**src/rtl/fa_serial_ctrl.sv**
```systemverilog
// Bit-serial adder controller: one full-adder slice sequenced LSB-first over WIDTH bits.
// Optional subtract mode (sub port, B inverted with carry-in forced to 1) under `define FA_SERIAL_SUB_EN.
module fa_serial_ctrl #(
    parameter int unsigned WIDTH = 8
) (
    input  logic             clk,
    input  logic             rst_n,
    input  logic             start,
    input  logic [WIDTH-1:0] a,
    input  logic [WIDTH-1:0] b,
    input  logic             cin,
`ifdef FA_SERIAL_SUB_EN
    input  logic             sub,
`endif
    output logic             ready,
    output logic             busy,
    output logic             done,
    output logic [WIDTH-1:0] sum,
    output logic             cout
);

    localparam int unsigned CNT_W = (WIDTH > 1) ? $clog2(WIDTH) : 1;

    typedef enum logic [1:0] {
        S_IDLE = 2'd0,
        S_RUN  = 2'd1,
        S_DONE = 2'd2
    } state_t;

    state_t             r_state;
    state_t             w_state_next;
    logic [WIDTH-1:0]   r_a_sr;
    logic [WIDTH-1:0]   r_b_sr;
    logic [WIDTH-1:0]   r_s_sr;
    logic [WIDTH-1:0]   w_s_shift;
    logic [WIDTH-1:0]   w_b_load;
    logic [CNT_W-1:0]   r_count;
    logic               r_carry;
    logic               w_s;
    logic               w_c_next;
    logic               w_c_load;
    logic               w_last;
    logic               w_accept;

    // Full-adder slice on the shift-register LSBs
    assign w_s       = r_a_sr[0] ^ r_b_sr[0] ^ r_carry;
    assign w_c_next  = (r_a_sr[0] & r_b_sr[0]) | (r_b_sr[0] & r_carry) | (r_carry & r_a_sr[0]);
    assign w_s_shift = {w_s, r_s_sr[WIDTH-1:1]};
    assign w_last    = (r_count == CNT_W'(WIDTH - 1));
    assign w_accept  = (r_state == S_IDLE) && start;

`ifdef FA_SERIAL_SUB_EN
    assign w_b_load = sub ? ~b : b;
    assign w_c_load = sub ? 1'b1 : cin;
`else
    assign w_b_load = b;
    assign w_c_load = cin;
`endif

    always_ff @(posedge clk or negedge rst_n) begin
        if (!rst_n) begin
            r_state <= S_IDLE;
        end else begin
            r_state <= w_state_next;
        end
    end

    always_comb begin
        w_state_next = r_state;
        case (r_state)
            S_IDLE:  if (start) w_state_next = S_RUN;
            S_RUN:   if (w_last) w_state_next = S_DONE;
            S_DONE:  w_state_next = S_IDLE;
            default: w_state_next = S_IDLE;
        endcase
    end

    // Status flags registered from the next state so they track r_state exactly
    always_ff @(posedge clk or negedge rst_n) begin
        if (!rst_n) begin
            ready <= 1'b1;
            busy  <= 1'b0;
            done  <= 1'b0;
        end else begin
            ready <= (w_state_next == S_IDLE);
            busy  <= (w_state_next == S_RUN);
            done  <= (w_state_next == S_DONE);
        end
    end

    always_ff @(posedge clk or negedge rst_n) begin
        if (!rst_n) begin
            r_a_sr  <= '0;
            r_b_sr  <= '0;
            r_s_sr  <= '0;
            r_carry <= 1'b0;
            r_count <= '0;
            sum     <= '0;
            cout    <= 1'b0;
        end else if (w_accept) begin
            r_a_sr  <= a;
            r_b_sr  <= w_b_load;
            r_s_sr  <= '0;
            r_carry <= w_c_load;
            r_count <= '0;
        end else if (r_state == S_RUN) begin
            r_a_sr  <= r_a_sr >> 1;
            r_b_sr  <= r_b_sr >> 1;
            r_s_sr  <= w_s_shift;
            r_carry <= w_c_next;
            r_count <= r_count + CNT_W'(1);
            if (w_last) begin
                sum  <= w_s_shift;
                cout <= w_c_next;
            end
        end
    end

endmodule

```
**config.mk**
```make
export PLATFORM = ihp-sg13g2
export DESIGN_NAME = fa_serial_ctrl
export DESIGN_NICKNAME = d
export VERILOG_FILES = /design/src/rtl/fa_serial_ctrl.sv
export SDC_FILE = /design/constraint.sdc
export NUM_CORES = 1
export LEC_CHECK = 0
export BUFFER_PORTS_ARGS = -buffer_cell sg13g2_buf_2
export CORE_UTILIZATION = 59
export DETAILED_ROUTE_END_ITERATION = 6
export HOLD_SLACK_MARGIN = 0.08
export PLACE_DENSITY = 0.84
export SLEW_MARGIN = 30
export SYNTH_ARGS = -nofsm -noshare
export SYNTH_HDL_FRONTEND = slang
export SYNTH_SLANG_ARGS = --single-unit
```
**constraint.sdc**
```tcl
create_clock -name clk -period 1.4 [get_ports clk]
set_input_delay 0.21 -clock clk [delete_from_list [all_inputs] [get_ports clk]]
set_output_delay 0.21 -clock clk [all_outputs]
set_load 0.01 [all_outputs]
```
# ---- Word level (Yosys, flattened, before mapping)
# Index checks and enable logic that the tools add are counted.
dict set report word_totals {
  register_bits 42
  inputBits 20
  out_inout_bits 12
  word_cells 42
}
dict set report classes {
  n_addsub 1
  eq_ne 4
  mux 13
  bitwise 8
  reduce_logical 5
}
# op count
set ops {}
lappend ops {{8-bit 2-to-1 mux} 6}
lappend ops {{3-bit 2-to-1 mux} 2}
lappend ops {{2-bit by 1-bit == test with 1-bit output, second input constant} 2}
lappend ops {{2-bit logical NOT} 2}
lappend ops {{2-bit 2-to-1 mux} 2}
lappend ops {{2-bit case mux with 2 select lines} 1}
lappend ops {{3-bit by 1-bit adder with 3-bit output, second input constant} 1}
lappend ops {{1-bit AND} 3}
lappend ops {{3-bit == test, second input constant} 1}
lappend ops {{3-bit AND reduction} 1}
lappend ops {{2-bit == test, second input constant} 1}
lappend ops {{1-bit 2-to-1 mux} 2}
lappend ops {{1-bit bitwise OR} 2}
lappend ops {{2-bit nonzero test} 1}
lappend ops {{1-bit bitwise XOR} 2}
lappend ops {{1-bit logical AND} 1}
lappend ops {{1-bit NOT} 1}

# ---- Depth between registers and ports, before layout
# Gate-level depths: netlist of the first run.
dict set report depth {
  ltp_word 5
  depth_mapped 5
  ltp_nobuf 4
}

# ---- Worst setup path before layout of the first run
# No wires, ideal clock.
dict set report synth_timing {
  path_kind {flip-flop to flip-flop}
  from {register r_state[0]}
  to {register sum[7]}
  setup_time_ps 122
  arrival_time_ps 733
  required_ps 1278
  setup_slack_ps 545
  stages_incl_launch_ff 5
  path_buffers 1
  period_less_slack_ps 855
  cell_sequence {dfrbpq_1 > inv_2 > nor4_2 > buf_8 > mux2_1}
}
dict set report synth_between {
  elab_chain_cells 4
  word_cells_on_any_way 5
  cone_classes {eq/ne: 1; bitwise: 1; reduce/logical: 3}
}
# item line_no
set synth_lines {}
lappend synth_lines {{start, declared} 30} ;# state_t r_state;
lappend synth_lines {{start signal, assigned} 64} ;# r_state <= w_state_next;
lappend synth_lines {{2-bit logical NOT} 50} ;# assign w_accept = (r_state == S_IDLE) && start;
lappend synth_lines {{1-bit logical AND} 50}
lappend synth_lines {{1-bit NOT (no source line)} n/a}
lappend synth_lines {{3-bit AND reduction (no source line) *} n/a}
lappend synth_lines {{end signal, assigned} 113} ;# sum <= w_s_shift;
lappend synth_lines {{end, declared} 18} ;# output logic [WIDTH-1:0] sum,
# Mark *: on every way between the ends. The rest lies on a longest branch, timed or not.
# A chain may end at the register's enable or synchronous reset.

# ---- Worst setup path after layout of the first run
# Same ends and word-level chain as after synthesis.

==> results of run 1 <==
[final cells by class]
type / instances / area (µm²)
Clock buffer: 9 / 131
Inverter: 16 / 90.7
Sequential cell: 39 / 1910
Timing Repair Buffer: 47 / 399
Fill cell: 253 / 1660
Clock inverter: 1 / 5.44
Multi-Input combinational cell: 98 / 1040
[state kept, by name (all words and copies together), names as in the netlist]
| signal | cells |
|---|---|
| ready | 1 |
| cout | 1 |
| done | 1 |
| r_s_sr | 7 |
| sum | 8 |
| r_b_sr | 8 |
| r_a_sr | 8 |
| r_state | 1 |
| r_carry | 1 |
| r_count | 3 |
[per-stage QoR]
stage	power [mW]	hold slack (ps)	area, µm²	util, %
finish	3.60	171	3580	68.3
global route	3.78	184	3580	68.3
CTS	3.62	171	3580	68.3
detailed placement	3.15	286	3440	65.7
global placement	3.11	283	3440	65.7
floorplan	2.89	270	3180	-
[synth_stat cells, types with 3 or more instances]
cell type	n	area share, %
nor2b_1	3	0.86
a21oi_1	3	0.86
inv_1	14	2.4
dfrbpq_1	39	60
mux2_1	11	6.3
a22oi_1	16	5.5
buf_8	3	2.2
buf_2	6	1.7
o21ai_1	39	11
nand3_1	3	0.86
nor2_1	3	0.69
nand2_1	7	1.6
[cells by family after synthesis]
kind of cell / synth area share [%]
DFF: 60.1
AOI/OAI and AO/OA: 18.3
buffers and inverters: 7.03
muxes: 6.28
and+or+nand+nor: 7.37
xor gates and xnor gates: 0.914
[where the power goes]
group / internal (mW) / total [mW] / switching [mW]
Clock: 0.237 / 0.469 / 0.232
Sequential: 2.12 / 2.31 / 0.192
Combinational: 0.395 / 0.818 / 0.422
Total: 2.75 / 3.60 / 0.846
[worst max-delay path by stage]
stage	start	to	cells past startpoint
4_1_cts	r_state[0]$_DFF_PN0_	sum[7]$_DFFE_PN0P_	4
3_3_place_gp	r_state[0]$_DFF_PN0_	sum[7]$_DFFE_PN0P_	4
2_1_floorplan	r_state[0]$_DFF_PN0_	sum[7]$_DFFE_PN0P_	4
3_5_place_dp	r_state[0]$_DFF_PN0_	sum[7]$_DFFE_PN0P_	4
6_report	r_state[0]$_DFF_PN0_	sum[7]$_DFFE_PN0P_	4
5_1_grt	r_state[0]$_DFF_PN0_	sum[7]$_DFFE_PN0P_	4
[worst register-to-register path: cells and delay by family (launching register included)]
kind,cells,stage delay [ps]
DFF,1,250
muxes,1,210
buffers and inverters,2,340
and+or+nand+nor,1,200
[metal layers]
layer	wire [µm]	track usage, %	vias up	share of wire [%]
Metal4	80	0	0	1.5
Metal5	0	0	-	0
Metal2	2800	17.5	560	54
Metal1	-	-	697	-
Metal3	2300	9.71	16	44
[cells in the final DEF (no fill, tap or decap), drive strengths merged]
cell | netlist | final
and3 | 1 | 1
nand4 | 1 | 1
nor2b | 4 | 4
dfrbpq | 39 | 39
a22oi | 16 | 16
nand2 | 8 | 8
xnor2 | 2 | 2
inv | 16 | 17
mux2 | 11 | 11
nand3 | 3 | 3
buf | 10 | 56
a21oi | 3 | 3
nor4 | 1 | 1
o21ai | 39 | 39
or2 | 2 | 2
nor2 | 4 | 4
and2 | 1 | 1
a21o | 2 | 2
==> metrics.txt, run 1 <==
Buffers & Inverters on Critical Path=2; Routed WL=~5200 µm; Post-Synthesis Cells=163; Post-Place Setup Slack=between 300 and 400 ps; RePlAce Congestion=0.513; FF-to-FF setup slack=approximately 290 ps; antenna violations before repair=0; clock-pin slew on the worst setup and hold paths=40 ps; Total GRT Usage=approximately 6.5%; slew margin rel.=90.5%; Syn. warnings=1; Max Cap Violations=0; final global-route overflow total=0; vias per cell=6.06; DRC viols=0; first-pass GRT wire length=8450 µm; initial core utilization=60.6%; hold path cells=3; quantity of gates resized following cts=0; CTS Root Cell=buf_4; # hold bufs at CTS=0; RSZ-0062 raised after global routing=false; register area share after synthesis=60.1%; CP Max Fanout=8; worst hold path type=input pin to flip-flop; drt first pass iters=4; I/O pin total=32; mapped cell area=3180 µm²; fin nets=231; Hold Path End=r_a_sr[7]$_DFFE_PN0P_; CTS tree=done; CTS Buf Count=9; leakage=between 100 and 150 nW; CP delay by family, top=buffers and inverters; Cell variety after synth=24; Worst setup SP type=flip-flop; drt initial violations=76; HPWL Detailed=between 4000 and 5000 µm; worst skew pair latency=between 200 and 250 ps; largest net degree at the start of global routing=9; clock sink total=39; final setup TNS=0 ps; Post-CTS Setup Inserts=0; final hold violations=0; final slew viol count=0; Die W=108 µm; number of placed cells counting well taps=200; Slowest-stage cell, CP=dfrbpq_1; reg2reg start=r_state[0]$_DFF_PN0_; Syn Nets=183; Worst Reg-to-Reg Cells=4; Worst Path Required=~1500 ps; Avg Inst Size Synth=about 19 µm²; fraction of layout cells with a size suffix above 1=between 20% and 30%; Worst Max-Slew Pin Slew=238 ps; max-fanout violation count=0; Reg2Reg Capture Point=sum[7]$_DFFE_PN0P_; kind of critical path=flip-flop to flip-flop; setup violators final=0; Critical Path, Cell by Cell=inv_2, nor4_2, buf_1, mux2_1; TAP cells=0; DR vias=between 1,000 and 1,500; Vert. Die Dim=108 µm; Hold Crit Start=a[7]; CP max stage delay=250 ps; skew final=7.24 ps; die area=11,700 µm²; drt wl/cell=between 20 and 25 µm; PwrDens=1000 nW/µm²; Tcrit/Tclk final=about four fifths; IO Port Bufs=31; max frequency=0.902 GHz; ANT cells=0; CP Capture Type=flip-flop; Cell Count, Final, Fillers Out=210; post-route setup slack=292 ps; status=finished, final reports clean; Detail Route Antenna Nets=0; H-Tree Depth=3; register bit count reported by yosys=39; Core Region=5240 µm²; CP arrival=1210 ps; post-layout min period=about 1100 ps; ys flop type=dfrbpq_1; # rows=19; Max IR drop VDD=5.43 mV; area grow syn2layout=12.7%; Longest Clk Path Bufs=2; vias in the first global route=1,327
(Power assumes the default switching activity.)
==> run 2, diff against run 1 <==
Settings changed: CORE_UTILIZATION 59 to 49, PLACE_DENSITY 0.84 to 0.74.
Clock period 1.4 ns to 0.91 ns, I/O delays scaled along.
==> run 2 against run 1 <==
Register-to-register slack worse by 230 ps. Sequential cell count is the same. Core utilization is 5.3 points lower. First-iteration DRC count decreased by 14%. Non-clock buffer count rose by 17. Critical path depth increased by 1. Sequential power increased by 53%. Worst setup slack got worse by 230 ps. Routed wire length up 8.8%.
==> metrics.txt, run 2 (synthesis results as in run 1) <==
commonest non-fill, non-tap cell in the layout=o21ai_1; commonest cells after routing, fill and taps aside=o21ai_1 (39), dfrbpq_1 (36), buf_2 (35), buf_1 (22), a22oi_1 (16); Area after DPL=3630 µm² (+5.4%); Largest regs=r_a_sr (8), r_b_sr (8), sum (8); Core Region=6060 µm² (+16%); Total GRT Usage=6.25% (-0.29 points); CP arrival=960 ps (-250 ps); final setup TNS=0 ps (unchanged); IO Port Bufs=31 (unchanged); largest net degree at the start of global routing=9 (unchanged); Max Cap Violations=0 (unchanged); Detail Route Antenna Nets=0 (unchanged); final slew viol count=0 (unchanged); max frequency=1.18 GHz (+31%); setup violators final=0 (unchanged); Routed WL=5650 µm (+8.8%); HPWL Detailed=4410 µm (+8.4%); Post-Route Utilization=63.1% (-5.3 points); Slowest-stage cell, CP=dfrbpq_1; reg2reg start=r_count[0]$_DFFE_PN0P_; DR vias=1,370 (+7.6%); clock-pin slew on the worst setup and hold paths=40 ps (about the same); # rows=20 (+1); Longest Clk Path Bufs=2 (unchanged); CP max stage delay=200 ps (-50 ps); crit-path most repeated cell=buf_2; slew margin rel.=90.1% (-0.37 points); worst skew pair latency=230 ps (about the same); Tcrit/Tclk final=93.1% (+14 points); RSZ-0062 raised after global routing=false; drt wl/cell=24.9 µm (+0.66%); Max IR drop VDD=12.7 mV (+130%); post-layout min period=847 ps (-261 ps); Hold Crit Start=b[7]; TAP cells=0 (unchanged); leakage=162 nW (+32%); die area=13,300 µm² (+14%); initial core utilization=52.4% (-8.2 points); kind of critical path=flip-flop to flip-flop; antenna violations before repair=0 (unchanged); Worst setup SP type=flip-flop; skew final=5.24 ps (-2.00 ps); Worst Max-Slew Pin Slew=247 ps (+9.39 ps); CP delay by family, top=flip-flops; fin nets=248 (+7.4%); I/O pin total=32 (unchanged); CP Capture Type=flip-flop; area grow syn2layout=20.3%; Worst Setup SP=r_count[0]$_DFFE_PN0P_; RePlAce Congestion=0.494 (-3.6%); vias in the first global route=1,467 (+11%); first-pass GRT wire length=9270 µm (+9.8%); Buffers & Inverters on Critical Path=2 (unchanged); ANT cells=0 (unchanged); CTS Buf Count=9 (unchanged); CTS Root Cell=buf_4; max-fanout violation count=0 (unchanged); Worst Path Required=1020 ps (-480 ps); Final Cell Area=3820 µm² (+6.7%); final global-route overflow total=0 (unchanged); vias per cell=6.04 (-0.44%); worst hold path type=input pin to flip-flop; drt first pass iters=4 (unchanged); status=finished, final reports clean; CP Max Fanout=2 (-6); Die W=116 µm (+6.6%); Vert. Die Dim=116 µm (+6.6%); drt initial violations=65 (-14%); final hold violations=0 (unchanged); Critical Path, Cell by Cell=nand2_2, nor4_2, buf_2, buf_2, mux2_1; H-Tree Depth=3 (unchanged); clock sink total=39 (unchanged); DRC viols=0 (unchanged); PwrDens=1520 nW/µm² (+51%); CTS tree=done; # hold bufs at CTS=0 (unchanged); fraction of layout cells with a size suffix above 1=27.8% (+5.4 points)
[run 2: cell types whose count changed in the layout (fill, tap and decap cells not counted), sizes merged]
cell	previous run	this run
buf	56	73
[run 2: worst paths after layout]
check / depth (start not counted) / slack (ps) / endpoint
worst max-delay path: 5 / 60 / cout$_DFFE_PN0P_
worst min-delay path: 3 / 100 / r_b_sr[7]$_DFFE_PN0P_
worst max register to register: 5 / 60 / cout$_DFFE_PN0P_
worst min register to register: 2 / 300 / r_b_sr[5]$_DFFE_PN0P_
max in group asynchronous: 2 / 450 / r_a_sr[0]$_DFFE_PN0P_
min in group asynchronous: 1 / 140 / r_b_sr[1]$_DFFE_PN0P_
[run 2: where the power goes]
group	switching (mW)	internal [mW]
sequential	0.262	3.27
combinational	0.747	0.794
clock	0.360	0.365
[run 2: repair_timing]
| action | 4_1_cts | 5_1_grt |
|---|---|---|
| endpoints found under the setup margin | 8 | 25 |
| pin swaps | 1 | 2 |
| gates resized for setup | 1 | 9 |
| hold endpoints to repair | 0 | 0 |
| setup buffers | 2 | 2 |
[run 2: tightest hold or removal path, cell delays in order]
cell	delay, ps
buf_2	60
nand3_1	40
o21ai_1	50
[run 2: through the flow]
| step | setup WS [ps] | total power, mW | hold slack, ps | instances |
|---|---|---|---|---|
| after floorplan | 55.3 | 4.45 | 234 | 163 |
| after global placement | 66.9 | 4.96 | 281 | 213 |
| after detailed placement | 0.0299 | 5.05 | 291 | 213 |
| after CTS | 22.7 | 5.79 | 92.8 | 225 |
| after global routing | 5.29 | 6.11 | 102 | 227 |
| final | 62.7 | 5.80 | 96.6 | 227 |
[run 2: final cells by class]
cell class                      count  area (µm²)
Clock buffer                        9         131
Sequential cell                    39        1920
Fill cell                         318        2240
Multi-Input combinational cell     98        1050
Clock inverter                      1        5.44
Inverter                           16        90.7
Timing Repair Buffer               64         624
[run 2: layer usage]
layer / wire length [µm] / track usage (%) / vias to the layer above
Metal1: - / - / 731
Metal3: 2360 / 9.06 / 29
Metal2: 3100 / 16.6 / 610
Metal4: 186 / 0.350 / 0
Metal5: 0 / 0 / -
